`config.mk`:
```
export PLATFORM = asap7
export DESIGN_NAME = hazard_ctrl_unit
export DESIGN_NICKNAME = d
export VERILOG_FILES = /design/src/rtl/hazard_ctrl_unit.sv
export SDC_FILE = /design/constraint.sdc
export NUM_CORES = 1
export LEC_CHECK = 0
export BUFFER_PORTS_ARGS = -buffer_cell BUFx2_ASAP7_75t_R
export CORE_UTILIZATION = 50
export CORNER = BC
export DETAILED_ROUTE_END_ITERATION = 8
export PLACE_DENSITY_LB_ADDON = 0.12
export SYNTH_ARGS = -nofsm -noshare
export SYNTH_HDL_FRONTEND = slang
export SYNTH_SLANG_ARGS = --single-unit
```
`constraint.sdc`:
```
# times in ps, capacitances in fF
create_clock -name CLK -period 363 [get_ports CLK]
set_clock_uncertainty 20 [all_clocks]
set_input_delay 18.15 -clock CLK [delete_from_list [all_inputs] [get_ports CLK]]
set_output_delay 18.15 -clock CLK [all_outputs]
set_load 0.5 [all_outputs]
```
`src/rtl/hazard_ctrl_unit.sv`:
```
// rtl/hazard_ctrl_unit.sv - pipeline hazard/forwarding control with dcache-wait FSM and sticky halt
// Optional stall/flush counters are enabled by defining HAZARD_STATS_EN.
module hazard_ctrl_unit #(
    parameter int WAIT_LIMIT = 1023,
    parameter int CNT_W      = 10
) (
    input  logic       CLK,
    input  logic       RST,
    input  logic       ihit,
    input  logic       dhit,
    input  logic [4:0] fd_rs,
    input  logic [4:0] fd_rt,
    input  logic [4:0] de_rs,
    input  logic [4:0] de_rt,
    input  logic [4:0] de_wsel,
    input  logic       de_regwr,
    input  logic       de_dren,
    input  logic [4:0] em_wsel,
    input  logic       em_regwr,
    input  logic       em_dren,
    input  logic       em_dwen,
    input  logic [4:0] mw_wsel,
    input  logic       mw_regwr,
    input  logic       mw_halt,
    input  logic       ex_redirect,
    output logic       pc_en,
    output logic       fd_en,
    output logic       de_en,
    output logic       em_en,
    output logic       mw_en,
    output logic       fd_flush,
    output logic       de_flush,
    output logic [1:0] fwd_a,
    output logic [1:0] fwd_b,
    output logic       halted,
`ifdef HAZARD_STATS_EN
    output logic [31:0] stall_cycles,
    output logic [31:0] flush_count,
`endif
    output logic       mem_timeout
);

    typedef enum logic [1:0] {
        ST_RUN,
        ST_DWAIT,
        ST_HALTED
    } state_t;

    localparam logic [CNT_W-1:0] WAIT_LIMIT_C = CNT_W'(WAIT_LIMIT);

    state_t           fsm_q, fsm_d;
    logic [CNT_W-1:0] wait_cnt_q, wait_cnt_d;
    logic             halted_q, halted_d;
    logic             mem_timeout_q, mem_timeout_d;

    logic       mem_busy;
    logic       load_use;
    logic       redirect_applied;
    logic [1:0] fwd_a_sel;
    logic [1:0] fwd_b_sel;

    assign mem_busy = (em_dren | em_dwen) & ~dhit;
    assign load_use = de_dren & de_regwr & (de_wsel != 5'd0) &
                      ((de_wsel == fd_rs) | (de_wsel == fd_rt));

    // A load in EM has no ALU result to forward, so it falls through to MW.
    always_comb begin
        fwd_a_sel = 2'b00;
        fwd_b_sel = 2'b00;
        if (em_regwr && !em_dren && em_wsel != 5'd0 && em_wsel == de_rs)
            fwd_a_sel = 2'b01;
        else if (mw_regwr && mw_wsel != 5'd0 && mw_wsel == de_rs)
            fwd_a_sel = 2'b10;
        if (em_regwr && !em_dren && em_wsel != 5'd0 && em_wsel == de_rt)
            fwd_b_sel = 2'b01;
        else if (mw_regwr && mw_wsel != 5'd0 && mw_wsel == de_rt)
            fwd_b_sel = 2'b10;
    end

    always_comb begin
        pc_en            = 1'b0;
        fd_en            = 1'b0;
        de_en            = 1'b0;
        em_en            = 1'b0;
        mw_en            = 1'b0;
        fd_flush         = 1'b0;
        de_flush         = 1'b0;
        fwd_a            = 2'b00;
        fwd_b            = 2'b00;
        redirect_applied = 1'b0;
        if (!RST && fsm_q != ST_HALTED) begin
            fwd_a = fwd_a_sel;
            fwd_b = fwd_b_sel;
            if (mem_busy) begin
                pc_en = 1'b0;
            end else if (ex_redirect) begin
                {pc_en, fd_en, de_en, em_en, mw_en} = 5'b11111;
                fd_flush         = 1'b1;
                de_flush         = 1'b1;
                redirect_applied = 1'b1;
            end else if (load_use || !ihit) begin
                {de_en, em_en, mw_en} = 3'b111;
                de_flush = 1'b1;
            end else begin
                {pc_en, fd_en, de_en, em_en, mw_en} = 5'b11111;
            end
        end
    end

    always_comb begin
        fsm_d         = fsm_q;
        wait_cnt_d    = wait_cnt_q;
        halted_d      = halted_q;
        mem_timeout_d = mem_timeout_q | (wait_cnt_q == WAIT_LIMIT_C);
        case (fsm_q)
            ST_RUN: begin
                if (mem_busy) begin
                    fsm_d      = ST_DWAIT;
                    wait_cnt_d = CNT_W'(1);
                end
            end
            ST_DWAIT: begin
                if (dhit) begin
                    fsm_d      = ST_RUN;
                    wait_cnt_d = '0;
                end else if (wait_cnt_q != '1) begin
                    wait_cnt_d = wait_cnt_q + CNT_W'(1);
                end
            end
            default: begin
                fsm_d = ST_HALTED;
            end
        endcase
        // The halting instruction must actually retire, so gate on mw_en.
        if (fsm_q != ST_HALTED && mw_halt && mw_en) begin
            fsm_d      = ST_HALTED;
            halted_d   = 1'b1;
            wait_cnt_d = '0;
        end
    end

    always_ff @(posedge CLK) begin
        if (RST) begin
            fsm_q         <= ST_RUN;
            wait_cnt_q    <= '0;
            halted_q      <= 1'b0;
            mem_timeout_q <= 1'b0;
        end else begin
            fsm_q         <= fsm_d;
            wait_cnt_q    <= wait_cnt_d;
            halted_q      <= halted_d;
            mem_timeout_q <= mem_timeout_d;
        end
    end

    assign halted      = halted_q;
    assign mem_timeout = mem_timeout_q;

`ifdef HAZARD_STATS_EN
    logic [31:0] stall_cycles_q, stall_cycles_d;
    logic [31:0] flush_count_q, flush_count_d;

    always_comb begin
        stall_cycles_d = stall_cycles_q;
        flush_count_d  = flush_count_q;
        if (fsm_q != ST_HALTED && !pc_en)
            stall_cycles_d = stall_cycles_q + 32'd1;
        if (redirect_applied)
            flush_count_d = flush_count_q + 32'd1;
    end

    always_ff @(posedge CLK) begin
        if (RST) begin
            stall_cycles_q <= '0;
            flush_count_q  <= '0;
        end else begin
            stall_cycles_q <= stall_cycles_d;
            flush_count_q  <= flush_count_d;
        end
    end

    assign stall_cycles = stall_cycles_q;
    assign flush_count  = flush_count_q;
`endif

endmodule

```
==> results of run 1 <==
worst max path at each step:
stage	slack, ps	to
global placement	134	wait_cnt_q[3]
global route	120	fwd_a[1]
CTS	129	fwd_a[1]
floorplan	136	wait_cnt_q[4]
detailed placement	131	wait_cnt_q[3]
finish	128	fwd_a[1]
power groups by stage:
stage	clock network, uW	logic [uW]	registers, uW
detailed placement	0	60.1	64.8
finish	37.2	61.4	62.6
CTS	37.9	61.6	62.5
global route	39.7	64.0	62.6
floorplan	0	42.1	63.8
global placement	0	59.5	64.7
layout make-up:
class                      count  area share, %
multi-input combinational    107          53.35
timing repair buffer          65          19.61
sequential                    14          16.90
tap                           44          5.311
inverter                      19          3.440
clock buffer                   4          1.388
flip-flops by register name (all words and copies together) (netlist names):
signal and cells:
fsm_q 2, halted 1, wait_cnt_q 10, mem_timeout 1
worst max-delay path: stages (launching register included):
cell and delay, ps:
DFFHQNx1 63, INVx1 15, AO21x1 25, INVx1 9, AND3x1 20, AND3x1 18, BUFx2 13
metrics by stage:
| stage | instances | util [%] | setup slack [ps] | instance area (um^2) | power (uW) |
|---|---|---|---|---|---|
| floorplan | 146 | - | 136.0 | 18.31 | 105.9 |
| global placement | 243 | 65.68 | 134.2 | 23.39 | 124.2 |
| detailed placement | 243 | 65.68 | 131.5 | 23.39 | 124.8 |
| CTS | 253 | 67.85 | 128.8 | 24.16 | 162.0 |
| global route | 253 | 67.85 | 120.1 | 24.16 | 166.4 |
| finish | 253 | 67.85 | 128.3 | 24.16 | 161.2 |
metal layers:
metal / global-route usage (%) / up-vias
M4: 4.972 / 31
M2: 12.73 / 751
M6: 0 / 0
M7: 0 / -
M5: 4.891 / 0
M3: 15.35 / 88
M1: - / 635
synth_stat cells (all sizes together):
library cell  instances  area share, %
XOR2                 20             18
INV                  19            4.5
DFFHQN               14             22
XNOR2                10            8.8
OA211                 8            5.1
OR3                   8            4.1
AND3                  7            3.3
AOI21                 7            4.5
AO21                  6            2.9
BUF                   6            2.8
OA21                  6            3.3
OR4                   6            3.3
OR5                   6            3.8
NAND2                 4            1.9
NOR2                  4            1.9
OAI21                 4            2.5
AND2                  3            1.4
AND5                  2            1.3
NAND3                 2            1.8
OR2                   2           0.96
AND4                  1           0.64
OA221                 1            1.3
cell families after synthesis:
group / count (synthesis)
buf+inv: 25
compound gates: 32
flops: 14
xor+xnor: 30
simple gates: 45
==> summary.md, run 1 <==
| Metric | Value |
|---|---|
| # port buffers | 59 |
| Max_slew headroom | 81.04% |
| FF/Latch Area | 4.082 um^2 |
| Combinational cell fraction of total power | 38.1% |
| # nets final | 257 |
| Die area | 64.82 um^2 |
| Die width | 8.051 um |
| Detailed placement HPWL | 336.2 um |
| Sink Count | 14 |
| DR vias | 1505 |
| Post-synthesis adder-cell area fraction | 0% |
| Final hold vios | 0 |
| Status | finished clean |
| Worst skew pair latency | 31 ps |
| Setup violations, final | 0 |
| Total track usage | 7.680% |
| First-pass GRT wire length | 652 um |
| Avg Vias per Cell | 5.949 |
| Worst Hold Path EP | mem_timeout |
| Reg power frac | 38.8% |
| Post-cts resize count | 0 |
| Antenna Nets Post-Route | 0 |
| CTS tree | built |
| Sw Share | 28.79% |
| Commonest non-fill, non-tap cells in the layout | BUFx2, XOR2x2, INVx1, DFFHQNx1, XNOR2x2 |
| Yosys warns | 1 |
| Post-synthesis simple-gate area fraction | 24.52% |
| Total internal power | 114.8 uW |
| Worst hold path type | in2reg |
| P&R area growth vs syn | 31.93% |
| Crit path DAT | 197 ps |
| Routed Wire Length | 381 um |
| Die height | 8.051 um |
| Layout cell share with drive strength beyond 1 | 58.37% |
| CP startpoint kind | flop |
| M4 wirelength from detailed routing | 50 um |
| Setup Fix Bufs, Post-CTS | 0 |
| Worst reg2reg endpoint | wait_cnt_q[3] |
| Power Density | 6672 nW/um^2 |
| Worst-path fanout max | 9 |
| Leakage | 0.01596 uW |
| TNS Setup | 0 ps |
| # fillers | 188 |
| RSZ-0062 raised after global routing | false |
| Number of global-route vias before repair | 1646 |
| Kind of end point of the critical path | output pin |
| Largest net degree at the start of global routing | 10 |
| Flops & latches, synth | 14 |
| H-tree Lvls | 1 |
| Final clock period utilization by the worst path | 64.67% |
| DRC | 0 |
| Clk buf depth | 2 |
| Commonest non-fill, non-tap cell in the layout | BUFx2 |
| Largest family of logic cells by synthesized area | XOR/XNOR gates |
| Initial core utilization | 51.43% |
| Reg clk slew, reported paths | 19 ps |
| Hold path depth | 4 |
| Pins over their slew limit | 0 |
| Slew @ Worst Pin | 60.67 ps |
| WL M2 | 120 um |
| Reg-to-Reg Start | wait_cnt_q[1] |
| Final Critical Period | 234.7 ps |
| Routability Congestion | 0.5095 |
| Row count | 22 |
| NetSw | 46.40 uW |
| Compound-cell area share of the yosys netlist | 19.59% |
| Placeable Area | 35.60 um^2 |
| Syn Nets | 193 |
| Initial DRC Count | 7 |
| Peak supply drop | 0.001704 V |
| Seq/Total Area, Yosys | 22.29% |
| Gate Count Post-Synth | 146 |
| WL M3 | 179 um |
| Crit Path Category | reg2out |
| Fin Hold WS | 1.547 ps |
| Overflow after GRT | 0 |
| DR pass1 iterations | 2 |
| Root Driver | BUFx2 |
| Avg Inst Size Synth | 0.1254 um^2 |
| Synth unique cells | 25 |
| Uppermost layer routed | M5 |
| Number of buffers created by CTS | 3 |
| Clock Power Share | 23.1% |
| Cells on worst reg2reg path | 5 |
| Post-Syn Area | 18.31 um^2 |
| IO Pins | 60 |
| Worst Setup SP | fsm_q[1] |
| Max-cap violations | 0 |
| Xor/xnor share of the synthesized area | 26.27% |
| Multi-input logic area | 12.89 um^2 |
| Reg2Reg Setup Slack | 136 ps |
| Routed wire per std cell | 1.506 um |
| FMAX | 4.260 GHz |
| Cts-stage hold buffer count | 6 |
| Req. time, crit path | 325 ps |
| Min-delay src | RST |
| Ant. Diodes | 0 |
(Power assumes the default switching activity.)
==> run 2: changes to the inputs <==
CORE_UTILIZATION = 45   (was 50)
clock period = 210 ps   (was 363 ps; I/O delays follow)
==> run 2 against run 1 <==
  * Sequential power is 68% higher
  * Clock power is 76% higher
  * Global-route usage is 0.37 points lower
  * Critical endpoint is now wait_cnt_q[8]
  * Critical path type is now reg2reg
  * Register-to-register slack worse by 130 ps
==> summary.md, run 2 (same netlist as run 1, synthesis figures left out) <==
| Metric | Value |
|---|---|
| Die height | 8.379 um (+4.1%) |
| Sw Share | 29.10% (+0.31 points) |
| Total internal power | 203.7 uW (+77%) |
| Slew @ Worst Pin | 42.68 ps (-17.99 ps) |
| Routed wire per std cell | 1.494 um (-0.76%) |
| Commonest non-fill, non-tap cells in the layout | BUFx2, XOR2x2, INVx1, DFFHQNx1, BUFx3 |
| Ant. Diodes | 0 (unchanged) |
| Routability Congestion | 0.5000 (-1.9%) |
| NetSw | 83.62 uW (+80%) |
| P&R area growth vs syn | 39.26% |
| Root Driver | BUFx2 |
| # port buffers | 59 (unchanged) |
| Max-cap violations | 0 (unchanged) |
| Initial core utilization | 46.67% (-4.8 points) |
| Layout cell share with drive strength beyond 1 | 62.33% (+4.0 points) |
| Total track usage | 7.307% (-0.37 points) |
| DR pass1 iterations | 3 (+1) |
| Routed Wire Length | 402 um (+5.5%) |
| Sink Count | 14 (unchanged) |
| Detailed placement HPWL | 345.5 um (+2.8%) |
| Slowest cell delay on critical path | 42 ps (-20 ps) |
| Req. time, crit path | 217 ps (-108 ps) |
| Max reg flops | 10 (unchanged) |
| Row count | 23 (+4.5%) |
| Placeable Area | 39.23 um^2 (+10%) |
| DR vias | 1583 (+5.2%) |
| RSZ-0062 raised after global routing | false |
| FF/Latch Area | 4.097 um^2 (+0.36%) |
| Uppermost layer routed | M5 |
| Clock Power Share | 22.8% (-0.3 points) |
| Largest net degree at the start of global routing | 10 (unchanged) |
| Crit-path cells | OR5x1 -> BUFx3 -> OR3x4 -> INVx1 -> AND3x1 -> OA211x2 |
| Status | finished clean |
| WL M2 | 131 um (+9.2%) |
| M4 wirelength from detailed routing | 39 um (-22%) |
| Peak supply drop | 0.003081 V (+81%) |
| Combinational cell fraction of total power | 40.6% (+2.5 points) |
| Reg clk slew, reported paths | 20 ps (about the same) |
| TNS Setup | 0 ps (unchanged) |
| Crit Path Category | reg2reg |
| CTS tree | built |
| DRC | 0 (unchanged) |
| # nets final | 271 (+5.4%) |
| Final clock period utilization by the worst path | 98.31% |
| Slowest CP cell | DFFHQNx1 |
| Commonest non-fill, non-tap cell in the layout | BUFx2 |
| Number of global-route vias before repair | 1716 (+4.3%) |
| H-tree Lvls | 1 (unchanged) |
| CP startpoint kind | flop |
| Leakage | 0.01774 uW (+11%) |
| Final hold vios | 0 (unchanged) |
| Avg Vias per Cell | 5.885 (-1.1%) |
| Power Density | 11270 nW/um^2 (+69%) |
| Die width | 8.379 um (+4.1%) |
| FMAX | 4.844 GHz |
| Clk buf depth | 2 (unchanged) |
| Initial DRC Count | 21 (+14) |
| Placed instance area | 24.33 um^2 (+4.1%) |
| IO Pins | 60 (unchanged) |
| Final Critical Period | 206.5 ps |
| First-pass GRT wire length | 657 um (+0.77%) |
| Setup violations, final | 0 (unchanged) |
| Crit path DAT | 213 ps (+17 ps) |
| Kind of end point of the critical path | flop |
| Pins over their slew limit | 0 (unchanged) |
| Die area | 70.21 um^2 (+8.3%) |
| WL M3 | 194 um (+8.4%) |
| Reg2Reg Setup Slack | 4 ps (-132 ps) |
| Worst hold path type | in2reg |
| Worst-path fanout max | 5 (-4) |
| Max_slew headroom | 86.66% (+5.6 points) |
| Multi-input logic area | 13.02 um^2 (+1.0%) |
| Antenna Nets Post-Route | 0 (unchanged) |
| Reg power frac | 36.7% (-2.1 points) |
| Biggest regs | wait_cnt_q x10, fsm_q x2 |
| Worst skew pair latency | 32 ps (about the same) |
| Overflow after GRT | 0 (unchanged) |
| Number of buffers created by CTS | 3 (unchanged) |
| Largest register by flop count | wait_cnt_q |
| # fillers | 215 (+14%) |
| Post-route cell area | 25.50 um^2 (+5.6%) |
run 2: through the flow:
stage,utilization (%),hold slack (ps),setup WS [ps],total power [uW],cells
floorplan,-,-1.395,-16.41,183.0,146
global placement,62.02,5.287,0.2020,217.9,255
detailed placement,62.02,5.525,-3.276,219.0,255
CTS,64.44,1.197,1.750,284.6,267
global route,64.99,1.891,1.235,294.5,269
finish,64.99,1.333,3.546,287.3,269
run 2: worst max-delay path, delay by kind of cell, from the launching register on:
kind	cells	cell delay, ps
simple gates	3	92
flops	1	42
buf+inv	2	28
compound gates	1	19
run 2: routing by layer:
metal	up-vias	track usage [%]
M1	666	-
M2	791	12.30
M3	91	15.10
M4	35	3.421
M5	0	5.230
M6	0	0
M7	-	0
run 2: final timing paths:
| kind | from | depth (start not counted) | to |
|---|---|---|---|
| hold reg to reg | mem_timeout | 1 | mem_timeout |
| hold / removal | dhit | 4 | fsm_q[0] |
| setup / recovery | wait_cnt_q[3] | 6 | wait_cnt_q[8] |
| setup reg to reg | wait_cnt_q[3] | 6 | wait_cnt_q[8] |
run 2: repair_timing:
action / in CTS / in global routing
setup buffers: 1 / 2
endpoints found under the hold margin: 8 / 0
hold buffers: 7 / 0
gates resized for setup: 1 / 1
gates cloned: 0 / 1
setup endpoints to repair: 1 / 4
pin swaps: 0 / 2
run 2: power groups by stage:
stage	clock, uW	sequential, uW	combinational (uW)
3_3_place_gp	0	110	108
4_1_cts	65.3	105	114
2_1_floorplan	0	110	72.7
3_5_place_dp	0	110	109
5_1_grt	68.1	106	121
6_report	65.4	105	117
run 2: layout make-up:
| cell class | count | share of cell area, % |
|---|---|---|
| Sequential cell | 14 | 16.07 |
| Tap cell | 46 | 5.260 |
| Multi-Input combinational cell | 108 | 51.06 |
| Timing Repair Buffer | 78 | 22.98 |
| Inverter | 19 | 3.316 |
| Clock buffer | 4 | 1.315 |
==> run 3: changes to the inputs <==
GPL_TIMING_DRIVEN = 0   (was default)
==> run 3 against run 2 <==
  * Hold slack improved by 0.78 ps
  * Global-route usage rose by 0.39 points
  * Critical path type unchanged
  * First-iteration DRC count fell by 71%
  * Combinational power barely moved
  * Critical endpoint is now wait_cnt_q[4]
  * Die area did not move
  * Final cell count rose by 0.74%
  * Non-clock buffer count rose by 2
  * Via count rose by 3.5%
  * Critical path depth fell by 1
  * Cell area rose by 0.86%
  * Power rose by 1.3%
  * Flip-flop and latch count did not move
==> summary.md, run 3 (same netlist as run 1, synthesis figures left out) <==
| Metric | Value |
|---|---|
| Status | finished clean |
| Ant. Diodes | 0 (unchanged) |
| Routed wire per std cell | 1.598 um (+6.9%) |
| DR vias | 1639 (+3.5%) |
| Biggest regs | wait_cnt_q x10, fsm_q x2 |
| Crit-path cells | OR5x1 -> OR3x2 -> OA211x2 -> AO21x1 -> OA211x2 |
| P&R area growth vs syn | 40.45% |
| Layout cell share with drive strength beyond 1 | 63.56% (+1.2 points) |
| Uppermost layer routed | M5 |
| CP startpoint kind | flop |
| Post-route cell area | 25.72 um^2 (+0.86%) |
| Crit path DAT | 220 ps (+6 ps) |
| Commonest non-fill, non-tap cells in the layout | BUFx2, XOR2x2, INVx1, DFFHQNx1 |
| Worst-path fanout max | 5 (unchanged) |
| Layout Cells excl Fill | 271 (+0.74%) |
| Row count | 23 (unchanged) |
| Crit Path Category | reg2reg |
| Largest register by flop count | wait_cnt_q |
| WL M2 | 139 um (+6.1%) |
| Slew @ Worst Pin | 43.36 ps (+0.6844 ps) |
| WL M3 | 204 um (+5.2%) |
| Max reg flops | 10 (unchanged) |
| Die area | 70.21 um^2 (unchanged) |
| Inst Count DP | 250 (-2.0%) |
| Setup violations, final | 0 (unchanged) |
| Reg clk slew, reported paths | 20 ps (about the same) |
| First-pass GRT wire length | 689 um (+4.9%) |
| Routed Wire Length | 433 um (+7.7%) |
| IO Pins | 60 (unchanged) |
| Worst hold path type | in2reg |
| Top delay family on crit path | compound AO/OA/AOI/OAI gates |
| CTS tree | built |
| Leakage | 0.01787 uW (+0.75%) |
| Final clock period utilization by the worst path | 99.23% (+0.92 points) |
| Largest net degree at the start of global routing | 10 (unchanged) |
| Overflow after GRT | 0 (unchanged) |
| H-tree Lvls | 1 (unchanged) |
| FMAX | 4.799 GHz (-0.93%) |
| Req. time, crit path | 221 ps (+4 ps) |
| Initial DRC Count | 6 (-71%) |
| Fin Hold WS | 2.113 ps (+0.7807 ps) |
| Detailed placement HPWL | 353.7 um (+2.4%) |
| Max-cap violations | 0 (unchanged) |
| # nets final | 273 (+0.74%) |
| Max_slew headroom | 86.45% (-0.21 points) |
| Commonest non-fill, non-tap cell in the layout | BUFx2 |
| Avg Vias per Cell | 6.048 (+2.8%) |
| Number of global-route vias before repair | 1791 (+4.4%) |
| Final hold vios | 0 (unchanged) |
| Worst path bufs/invs | 0 (-2) |
| Die width | 8.379 um (unchanged) |
| Pins over their slew limit | 0 (unchanged) |
| Final Critical Period | 208.4 ps (+1.935 ps) |
| Clk buf depth | 2 (unchanged) |
| Kind of end point of the critical path | flop |
| Power Density | 11320 nW/um^2 (+0.45%) |
| DRC | 0 (unchanged) |
| RSZ-0062 raised after global routing | true |
| Placeable Area | 39.23 um^2 (unchanged) |
| Peak supply drop | 0.003010 V (-2.3%) |
| Sink Count | 14 (unchanged) |
| Root Driver | BUFx2 |
| Total track usage | 7.699% (+0.39 points) |
| Routability Congestion | 0.4947 (-1.1%) |
| # port buffers | 58 (-1.7%) |
| Slowest CP cell | DFFHQNx2 |
| Die height | 8.379 um (unchanged) |
| Worst skew pair latency | 31 ps (about the same) |
| Number of buffers created by CTS | 3 (unchanged) |
| Slowest cell delay on critical path | 45 ps (+2 ps) |
| Most frequent CP cell | OA211x2 |
| M4 wirelength from detailed routing | 42 um (+7.7%) |
| Placed instance area | 23.90 um^2 (-1.8%) |
| DR pass1 iterations | 2 (-1) |
| Initial core utilization | 46.67% (unchanged) |
| Antenna Nets Post-Route | 0 (unchanged) |
run 3: changes by cell type in the layout (fill, tap and decap cells not counted), sizes merged:
cell / previous run / this run
BUF: 82 / 84
run 3: report_power, final:
group | switching [uW] | leakage [uW] | internal [uW]
Combinational | 48.5 | 0.0153 | 71.7
Clock | 34.9 | 0.000217 | 30.8
Sequential | 1.55 | 0.00238 | 104
run 3: through the flow:
| step | setup TNS [ps] | util [%] | total power [uW] | worst slack (ps) |
|---|---|---|---|---|
| finish | 0 | 65.55 | 291.1 | 1.611 |
| global route | -6.286 | 65.55 | 298.5 | -2.003 |
| CTS | -1.591 | 64.29 | 287.3 | -1.216 |
| detailed placement | -164.6 | 60.91 | 221.1 | -27.59 |
| global placement | -147.9 | 60.91 | 219.4 | -25.33 |
| floorplan | -70.69 | - | 183.0 | -16.41 |
run 3: what timing repair did:
action | in CTS | in global routing
setup endpoints to repair | 13 | 7
resized for setup | 4 | 2
pin swaps | 3 | 6
hold endpoints to repair | 7 | 0
setup buffers | 6 | 4
gates cloned | 0 | 1
hold buffers | 7 | 0
run 3: tightest hold or removal path: stages:
cell and delay [ps]:
BUFx2 10, BUFx2 16, INVx1 7, OA211x2 22
run 3: path summary, 6_finish.rpt:
path / startpoint / endpoint / slack (ps) / depth (start not counted)
worst max-delay path: wait_cnt_q[1] / wait_cnt_q[4] / 2 / 5
worst min-delay path: dhit / fsm_q[0] / 2 / 4
worst max register to register: wait_cnt_q[1] / wait_cnt_q[4] / 2 / 5
worst min register to register: mem_timeout / mem_timeout / 16 / 1
run 3: layer usage:
| layer | GRT usage, % | vias up |
|---|---|---|
| M6 | 0 | 0 |
| M3 | 15.33 | 99 |
| M4 | 3.601 | 38 |
| M1 | - | 670 |
| M7 | 0 | - |
| M2 | 13.33 | 832 |
| M5 | 5.860 | 0 |
run 3: cell type report:
cell class	count	area, um^2
multi-input cells	108	13.02
fillers	211	13.52
plain buffers	5	0.4374
clock buffers	4	0.3353
flip-flops and latches	14	4.112
well taps	46	1.341
inverters	19	0.8602
repair buffers	75	5.613
